File: src/rtl/if_btb_stage_pkg.sv
// Shared definitions for the IF stage with branch target buffer:
// reset fetch address, 2-bit counter encodings and the NOP word.
package if_btb_stage_pkg;

  localparam logic [31:0] RESET_PC_DEFAULT = 32'h0000_0000;
  localparam logic [31:0] NOP              = 32'h0000_0000;

  typedef enum logic [1:0] {
    CNT_SNT = 2'b00,
    CNT_WNT = 2'b01,
    CNT_WT  = 2'b10,
    CNT_ST  = 2'b11
  } cnt_e;

  // Saturating step of the 2-bit direction counter.
  function automatic cnt_e cnt_next(input cnt_e cur, input logic taken);
    cnt_e nxt;
    case (cur)
      CNT_SNT: nxt = taken ? CNT_WNT : CNT_SNT;
      CNT_WNT: nxt = taken ? CNT_WT  : CNT_SNT;
      CNT_WT:  nxt = taken ? CNT_ST  : CNT_WNT;
      CNT_ST:  nxt = taken ? CNT_ST  : CNT_WT;
      default: nxt = CNT_SNT;
    endcase
    return nxt;
  endfunction

  function automatic logic cnt_is_taken(input cnt_e cur);
    return (cur == CNT_WT) || (cur == CNT_ST);
  endfunction

endpackage

File: src/rtl/if_btb_stage_btb_table.sv
// Direct-mapped branch target buffer: combinational lookup on the fetch PC,
// clocked update from the resolved branch in EX.
module btb_table
  import if_btb_stage_pkg::*;
#(
  parameter int ENTRIES = 16
) (
  input  logic        i_clk,
  input  logic        i_rst,
  input  logic [31:0] i_lookup_pc,
  output logic        o_pred_taken,
  output logic [31:0] o_pred_target,
  input  logic        i_upd_valid,
  input  logic [31:0] i_upd_pc,
  input  logic [31:0] i_upd_target,
  input  logic        i_upd_taken
);

  localparam int IDX_W = $clog2(ENTRIES);
  localparam int TAG_W = 30 - IDX_W;

  logic             r_valid  [ENTRIES];
  logic [TAG_W-1:0] r_tag    [ENTRIES];
  logic [31:0]      r_target [ENTRIES];
  cnt_e             r_cnt    [ENTRIES];

  logic [IDX_W-1:0] w_lk_idx;
  logic [TAG_W-1:0] w_lk_tag;
  logic             w_lk_hit;
  logic [IDX_W-1:0] w_upd_idx;
  logic [TAG_W-1:0] w_upd_tag;
  logic             w_upd_hit;
  logic             w_unused_bits;

  assign w_lk_idx  = i_lookup_pc[IDX_W+1:2];
  assign w_lk_tag  = i_lookup_pc[31:IDX_W+2];
  assign w_upd_idx = i_upd_pc[IDX_W+1:2];
  assign w_upd_tag = i_upd_pc[31:IDX_W+2];
  // Fetch and branch addresses are word aligned.
  assign w_unused_bits = ^{i_lookup_pc[1:0], i_upd_pc[1:0]};

  assign w_lk_hit  = r_valid[w_lk_idx] && (r_tag[w_lk_idx] == w_lk_tag);
  assign w_upd_hit = r_valid[w_upd_idx] && (r_tag[w_upd_idx] == w_upd_tag);

  // Lookup reads the stored state, so a same-cycle update is not visible.
  always_comb begin
    o_pred_taken  = 1'b0;
    o_pred_target = 32'h0000_0000;
    if (w_lk_hit && cnt_is_taken(r_cnt[w_lk_idx])) begin
      o_pred_taken  = 1'b1;
      o_pred_target = r_target[w_lk_idx];
    end else begin
      o_pred_taken  = 1'b0;
      o_pred_target = 32'h0000_0000;
    end
  end

  // Table update: train on hit, allocate on taken miss, ignore not-taken miss.
  always_ff @(posedge i_clk or posedge i_rst) begin
    if (i_rst) begin
      for (int i = 0; i < ENTRIES; i++) begin
        r_valid[i]  <= 1'b0;
        r_tag[i]    <= '0;
        r_target[i] <= 32'h0000_0000;
        r_cnt[i]    <= CNT_SNT;
      end
    end else if (i_upd_valid) begin
      if (w_upd_hit) begin
        r_cnt[w_upd_idx] <= cnt_next(r_cnt[w_upd_idx], i_upd_taken);
        if (i_upd_taken) begin
          r_target[w_upd_idx] <= i_upd_target;
        end
      end else if (i_upd_taken) begin
        r_valid[w_upd_idx]  <= 1'b1;
        r_tag[w_upd_idx]    <= w_upd_tag;
        r_target[w_upd_idx] <= i_upd_target;
        r_cnt[w_upd_idx]    <= CNT_WT;
      end
    end
  end

endmodule

File: src/rtl/if_btb_stage.sv
// Instruction fetch stage: PC register, next-PC selection with BTB
// prediction, and the IF/ID pipeline registers.
module if_btb_stage
  import if_btb_stage_pkg::*;
#(
  parameter int          ENTRIES  = 16,
  parameter logic [31:0] RESET_PC = RESET_PC_DEFAULT
) (
  input  logic        i_clk,
  input  logic        i_rst,
  input  logic        i_stall,
  input  logic        i_mispredict,
  input  logic [31:0] i_correct_pc,
  input  logic        i_upd_valid,
  input  logic [31:0] i_upd_pc,
  input  logic [31:0] i_upd_target,
  input  logic        i_upd_taken,
  input  logic [31:0] i_instruction,
  output logic [31:0] o_pc,
  output logic [31:0] o_if_id_instruction,
  output logic [31:0] o_if_id_pcplus4,
  output logic        o_if_id_pred_taken,
  output logic [31:0] o_if_id_pred_target
);

  logic [31:0] r_pc;
  logic [31:0] r_if_id_instruction;
  logic [31:0] r_if_id_pcplus4;
  logic        r_if_id_pred_taken;
  logic [31:0] r_if_id_pred_target;

  logic [31:0] w_pc_plus4;
  logic [31:0] w_next_pc;
  logic        w_pred_taken;
  logic [31:0] w_pred_target;

  btb_table #(
    .ENTRIES(ENTRIES)
  ) u_btb (
    .i_clk        (i_clk),
    .i_rst        (i_rst),
    .i_lookup_pc  (r_pc),
    .o_pred_taken (w_pred_taken),
    .o_pred_target(w_pred_target),
    .i_upd_valid  (i_upd_valid),
    .i_upd_pc     (i_upd_pc),
    .i_upd_target (i_upd_target),
    .i_upd_taken  (i_upd_taken)
  );

  assign w_pc_plus4 = r_pc + 32'd4;

  // Redirect beats stall, stall beats prediction, prediction beats sequential.
  always_comb begin
    w_next_pc = w_pc_plus4;
    if (i_mispredict) begin
      w_next_pc = i_correct_pc;
    end else if (i_stall) begin
      w_next_pc = r_pc;
    end else if (w_pred_taken) begin
      w_next_pc = w_pred_target;
    end else begin
      w_next_pc = w_pc_plus4;
    end
  end

  always_ff @(posedge i_clk or posedge i_rst) begin
    if (i_rst) begin
      r_pc <= RESET_PC;
    end else begin
      r_pc <= w_next_pc;
    end
  end

  // IF/ID: bubble on redirect, hold on stall, otherwise capture this fetch.
  always_ff @(posedge i_clk or posedge i_rst) begin
    if (i_rst) begin
      r_if_id_instruction <= NOP;
      r_if_id_pcplus4     <= 32'h0000_0000;
      r_if_id_pred_taken  <= 1'b0;
      r_if_id_pred_target <= 32'h0000_0000;
    end else if (i_mispredict) begin
      r_if_id_instruction <= NOP;
      r_if_id_pcplus4     <= 32'h0000_0000;
      r_if_id_pred_taken  <= 1'b0;
      r_if_id_pred_target <= 32'h0000_0000;
    end else if (!i_stall) begin
      r_if_id_instruction <= i_instruction;
      r_if_id_pcplus4     <= w_pc_plus4;
      r_if_id_pred_taken  <= w_pred_taken;
      r_if_id_pred_target <= w_pred_target;
    end
  end

  assign o_pc                = r_pc;
  assign o_if_id_instruction = r_if_id_instruction;
  assign o_if_id_pcplus4     = r_if_id_pcplus4;
  assign o_if_id_pred_taken  = r_if_id_pred_taken;
  assign o_if_id_pred_target = r_if_id_pred_target;

endmodule

File: config.mk
export PLATFORM = ihp-sg13g2
export DESIGN_NAME = if_btb_stage
export DESIGN_NICKNAME = d
export VERILOG_FILES = /design/src/rtl/if_btb_stage_pkg.sv /design/src/rtl/if_btb_stage_btb_table.sv /design/src/rtl/if_btb_stage.sv
export SDC_FILE = /design/constraint.sdc
export NUM_CORES = 2
export LEC_CHECK = 0
export BUFFER_PORTS_ARGS = -buffer_cell sg13g2_buf_2
export CORE_UTILIZATION = 35
export DETAILED_ROUTE_END_ITERATION = 12
export MAX_ROUTING_LAYER = Metal4
export PLACE_DENSITY_LB_ADDON = 0.08
export SLEW_MARGIN = 25
export SYNTH_ARGS = -nofsm -noshare
export SYNTH_HDL_FRONTEND = slang
export SYNTH_SLANG_ARGS = --single-unit
File: constraint.sdc
create_clock -name i_clk -period 26.2 [get_ports i_clk]
set_clock_uncertainty 0.05 [all_clocks]
set_input_delay 2.62 -clock i_clk [delete_from_list [all_inputs] [get_ports i_clk]]
set_output_delay 2.62 -clock i_clk [all_outputs]
set_load 0.02 [all_outputs]
==> run metrics <==
status complete, but fails checks; failing checks fanout limit; Wirelength per Cell 54.42 um; # IOs approximately 260; startpoint types input pin; Port Buf Inserts 260; final wirelength 259800 um; Synth Instances 4099; Die Y-Extent 577.0 um; Initial Util 35.13%; Post-CTS Hold Buffers 0; Hold Violations, Final 0; Slew HR around two thirds; worst reg2reg path startpoint o_pc[2]$_DFFE_PP0P_; crit path DAT about 7.7 ns; Post-CTS Resized 0; Die ar. 332900 um^2; Initial DRC Count 1778; family with the most delay on the worst path buffers and inverters; post-synthesis sequential area ratio 52.65%; Avg Inst Size Synth 25.09 um^2; Layout Nets 4893; hold path depth 1; P_int 0.004168 W; Post-Syn Nets around 4200; Min-Delay Startpoint u_btb.r_valid[1]$_DFFE_PP0P_; antenna violations before repair 5; Clock Tree Root buf_16; total gr overflow 0; synthesized cell area slightly above 100000 um^2; Final Critical Period 7.396 ns; VDD IR max 1.052 mV; combinational share of power 13.4%; P_leak 12020 nW; Clk network pwr share 32.5%; Final GP Congestion 0.6031; n_taps 0; kind of critical path in -> reg; R2R Setup Slk just over 20 ns; cts bufs inserted 188; Worst path most repeated cell buf_1; Placement Rows 143; critical path peak fanout 8; CTS max path bufs 4; cell depth of the worst setup path 17; number of synthesized register bits 1105; CTS tree built; CTS clock-pin slew for the worst setup and hold paths 0.03 ns; vias in the first global route 39550; Reg-to-Reg End o_pc[5]$_DFFE_PP0P_; Switching Share 19.45%; dominant cell type by area after synthesis dfrbpq_1; crit share post-route 28.23%; largest net degree at the start of global routing 17; crit-path cells buf_2 > buf_1 > buf_1 > buf_1 > buf_1 > mux4_1 > mux4_1 > xor2_1 > nor2_1 > nand4_1 > nor4_1 > nand3_1 > buf_1 > nand2_1 > buf_1 > buf_1 > mux2_1; RSZ-0062 raised after global routing no; routed via count 35630; Worst Hold End u_btb.r_valid[1]$_DFFE_PP0P_; Slew Limit Fails 0; top-count cell post-synth dfrbpq_1; DRC 0; fmax 0.1352 GHz; worst min-delay path class reg -> reg; vias per inst 7.464; proportion of layout cells with a drive suffix above 1 9.874%; Synth Flop Type dfrbpq_1; Clk Latency, worst-skew pair between 0.4 and 0.5 ns; post-DP HPWL around 190000 um; global-route wire length before repair ~360000 um; Final Power a little over 0.005 W; reg2reg path depth 19; fill count between 15000 and 20000; Buffers & Inverters on Critical Path 8; Antenna Violating Nets Remaining 0; power per cell area 45.59 nW/um^2; Slew @ Worst Pin 0.8507 ns; WP data required ~26 ns; htree depth 5; clk sinks 1105; sequential share of power 54.1%; most frequent cells after synthesis 1105 x dfrbpq_1, 1025 x mux2_1, 369 x mux4_1, 240 x buf_1, 172 x nand2_1; Net Sw Power 0.001009 W; Fin Setup TNS 0 ns; largest stage delay on the critical path between 0.4 and 0.5 ns; Netlist cell types 37; final count of negative-setup-slack endpoints 0; Layout area overhead 10.70%; GRT Total Usage 13.52%; Post-CTS Setup Inserts 0; Core Region between 200000 and 300000 um^2; 1st-pass router iterations 4; CP max-delay cell buf_1; CP Capture Type flip-flop; Chip Width slightly below 600 um; largest cells by area after synthesis dfrbpq_1 53%, mux2_1 18%, mux4_1 14%, buf_8 1.7%, buf_1 1.7%; share of the synthesized area in the top cell type around 53%; max cap viols 0; Yosys warnings 1; pins over their fanout limit 1
-- worst register-to-register path, stage by stage, from the launching register on --
cell	delay [ns]
dfrbpq_1	0.30
buf_1	0.30
buf_1	0.34
buf_1	0.36
buf_1	0.39
buf_1	0.38
buf_1	0.44
mux4_1	0.33
mux2_1	0.12
mux2_1	0.29
xnor2_1	0.17
nand4_1	0.11
nor4_1	0.20
nand3_1	0.35
nor2_1	0.30
buf_1	0.23
buf_1	0.24
buf_1	0.20
a22oi_1	0.11
o21ai_1	0.10
-- metrics by stage --
step	hold slack, ns	instance area (um^2)	cells	worst slack (ns)	util (%)
3_5_place_dp	0.2398	104700	4569	18.19	35.78
2_1_floorplan	0.2229	102800	4099	4.828	-
3_3_place_gp	0.2393	104700	4569	18.21	35.78
5_1_grt	0.2617	113800	4773	18.47	38.89
4_1_cts	0.2478	113800	4770	18.74	38.89
6_report	0.2444	113800	4773	18.80	38.89
-- sequential cells by signal (all words and copies together), names as in the netlist --
| name | cells |
|---|---|
| o_if_id_pcplus4 | 32 |
| o_pc | 32 |
| u_btb.r_cnt | 32 |
| o_if_id_pred_taken | 1 |
| o_if_id_instruction | 32 |
| o_if_id_pred_target | 32 |
| u_btb.r_tag | 416 |
| u_btb.r_valid | 16 |
| u_btb.r_target | 512 |
-- layer usage --
metal   wire (um)  vias to the layer above  global-route usage, %
Metal5          0                        -                      -
Metal4       2836                        0                 0.1032
Metal3     124400                      322                  17.05
Metal2     132600                    17710                  22.57
Metal1          -                    17600                      -
-- power by group through the flow --
stage | clock (W) | sequential [W] | combinational, W
final | 0.00169 | 0.00281 | 0.000697
after global placement | 0 | 0.00282 | 0.000705
after global routing | 0.00175 | 0.00283 | 0.000756
after floorplan | 0 | 0.00295 | 0.000517
after detailed placement | 0 | 0.00282 | 0.000704
after CTS | 0.00168 | 0.00281 | 0.000707
-- cells in the final DEF, fill, tap and decap left out, types with 90 or more instances in the layout --
master       n
buf_2      260
nand2_1    172
dfrbpq_1  1105
nor2_1     155
buf_1      688
mux4_1     369
a21oi_1     90
buf_16     200
o21ai_1    114
mux2_1    1025
-- final cells by class --
type	count	area, um^2	area share (%)
diodes	3	16.33	0.01435
clock buffers	200	9072	7.970
clock inverters	1	5.443	0.004782
inverters	40	223.2	0.1961
multi-input cells	2476	43020	37.80
flip-flops and latches	1105	54130	47.56
repair buffers	948	7352	6.459
-- kinds of logic (layout without fill, tap and decap cells) --
group | count (synthesis) | count (layout) | synth area share, %
buffers and inverters | 518 | 1189 | 5.516
multiplexers | 1394 | 1394 | 31.76
XOR/XNOR | 80 | 80 | 1.129
AND/OR/NAND/NOR | 672 | 672 | 5.626
other | 0 | 3 | 0
AO/OA/AOI/OAI | 330 | 330 | 3.321
flip-flops | 1105 | 1105 | 52.65
-- worst max-delay path by stage --
stage	startpoint	end	slack, ns
CTS	i_upd_pc[2]	u_btb.r_tag[84]$_DFFE_PP0P_	18.74
global route	i_upd_pc[2]	u_btb.r_tag[84]$_DFFE_PP0P_	18.47
finish	i_upd_pc[2]	u_btb.r_tag[37]$_DFFE_PP0P_	18.80
global placement	i_upd_pc[2]	u_btb.r_tag[188]$_DFFE_PP0P_	18.21
detailed placement	i_upd_pc[2]	u_btb.r_tag[84]$_DFFE_PP0P_	18.19
floorplan	i_rst	o_if_id_instruction[0]$_DFFE_PP0P_	4.83
Power figures use the tool's default switching activity.
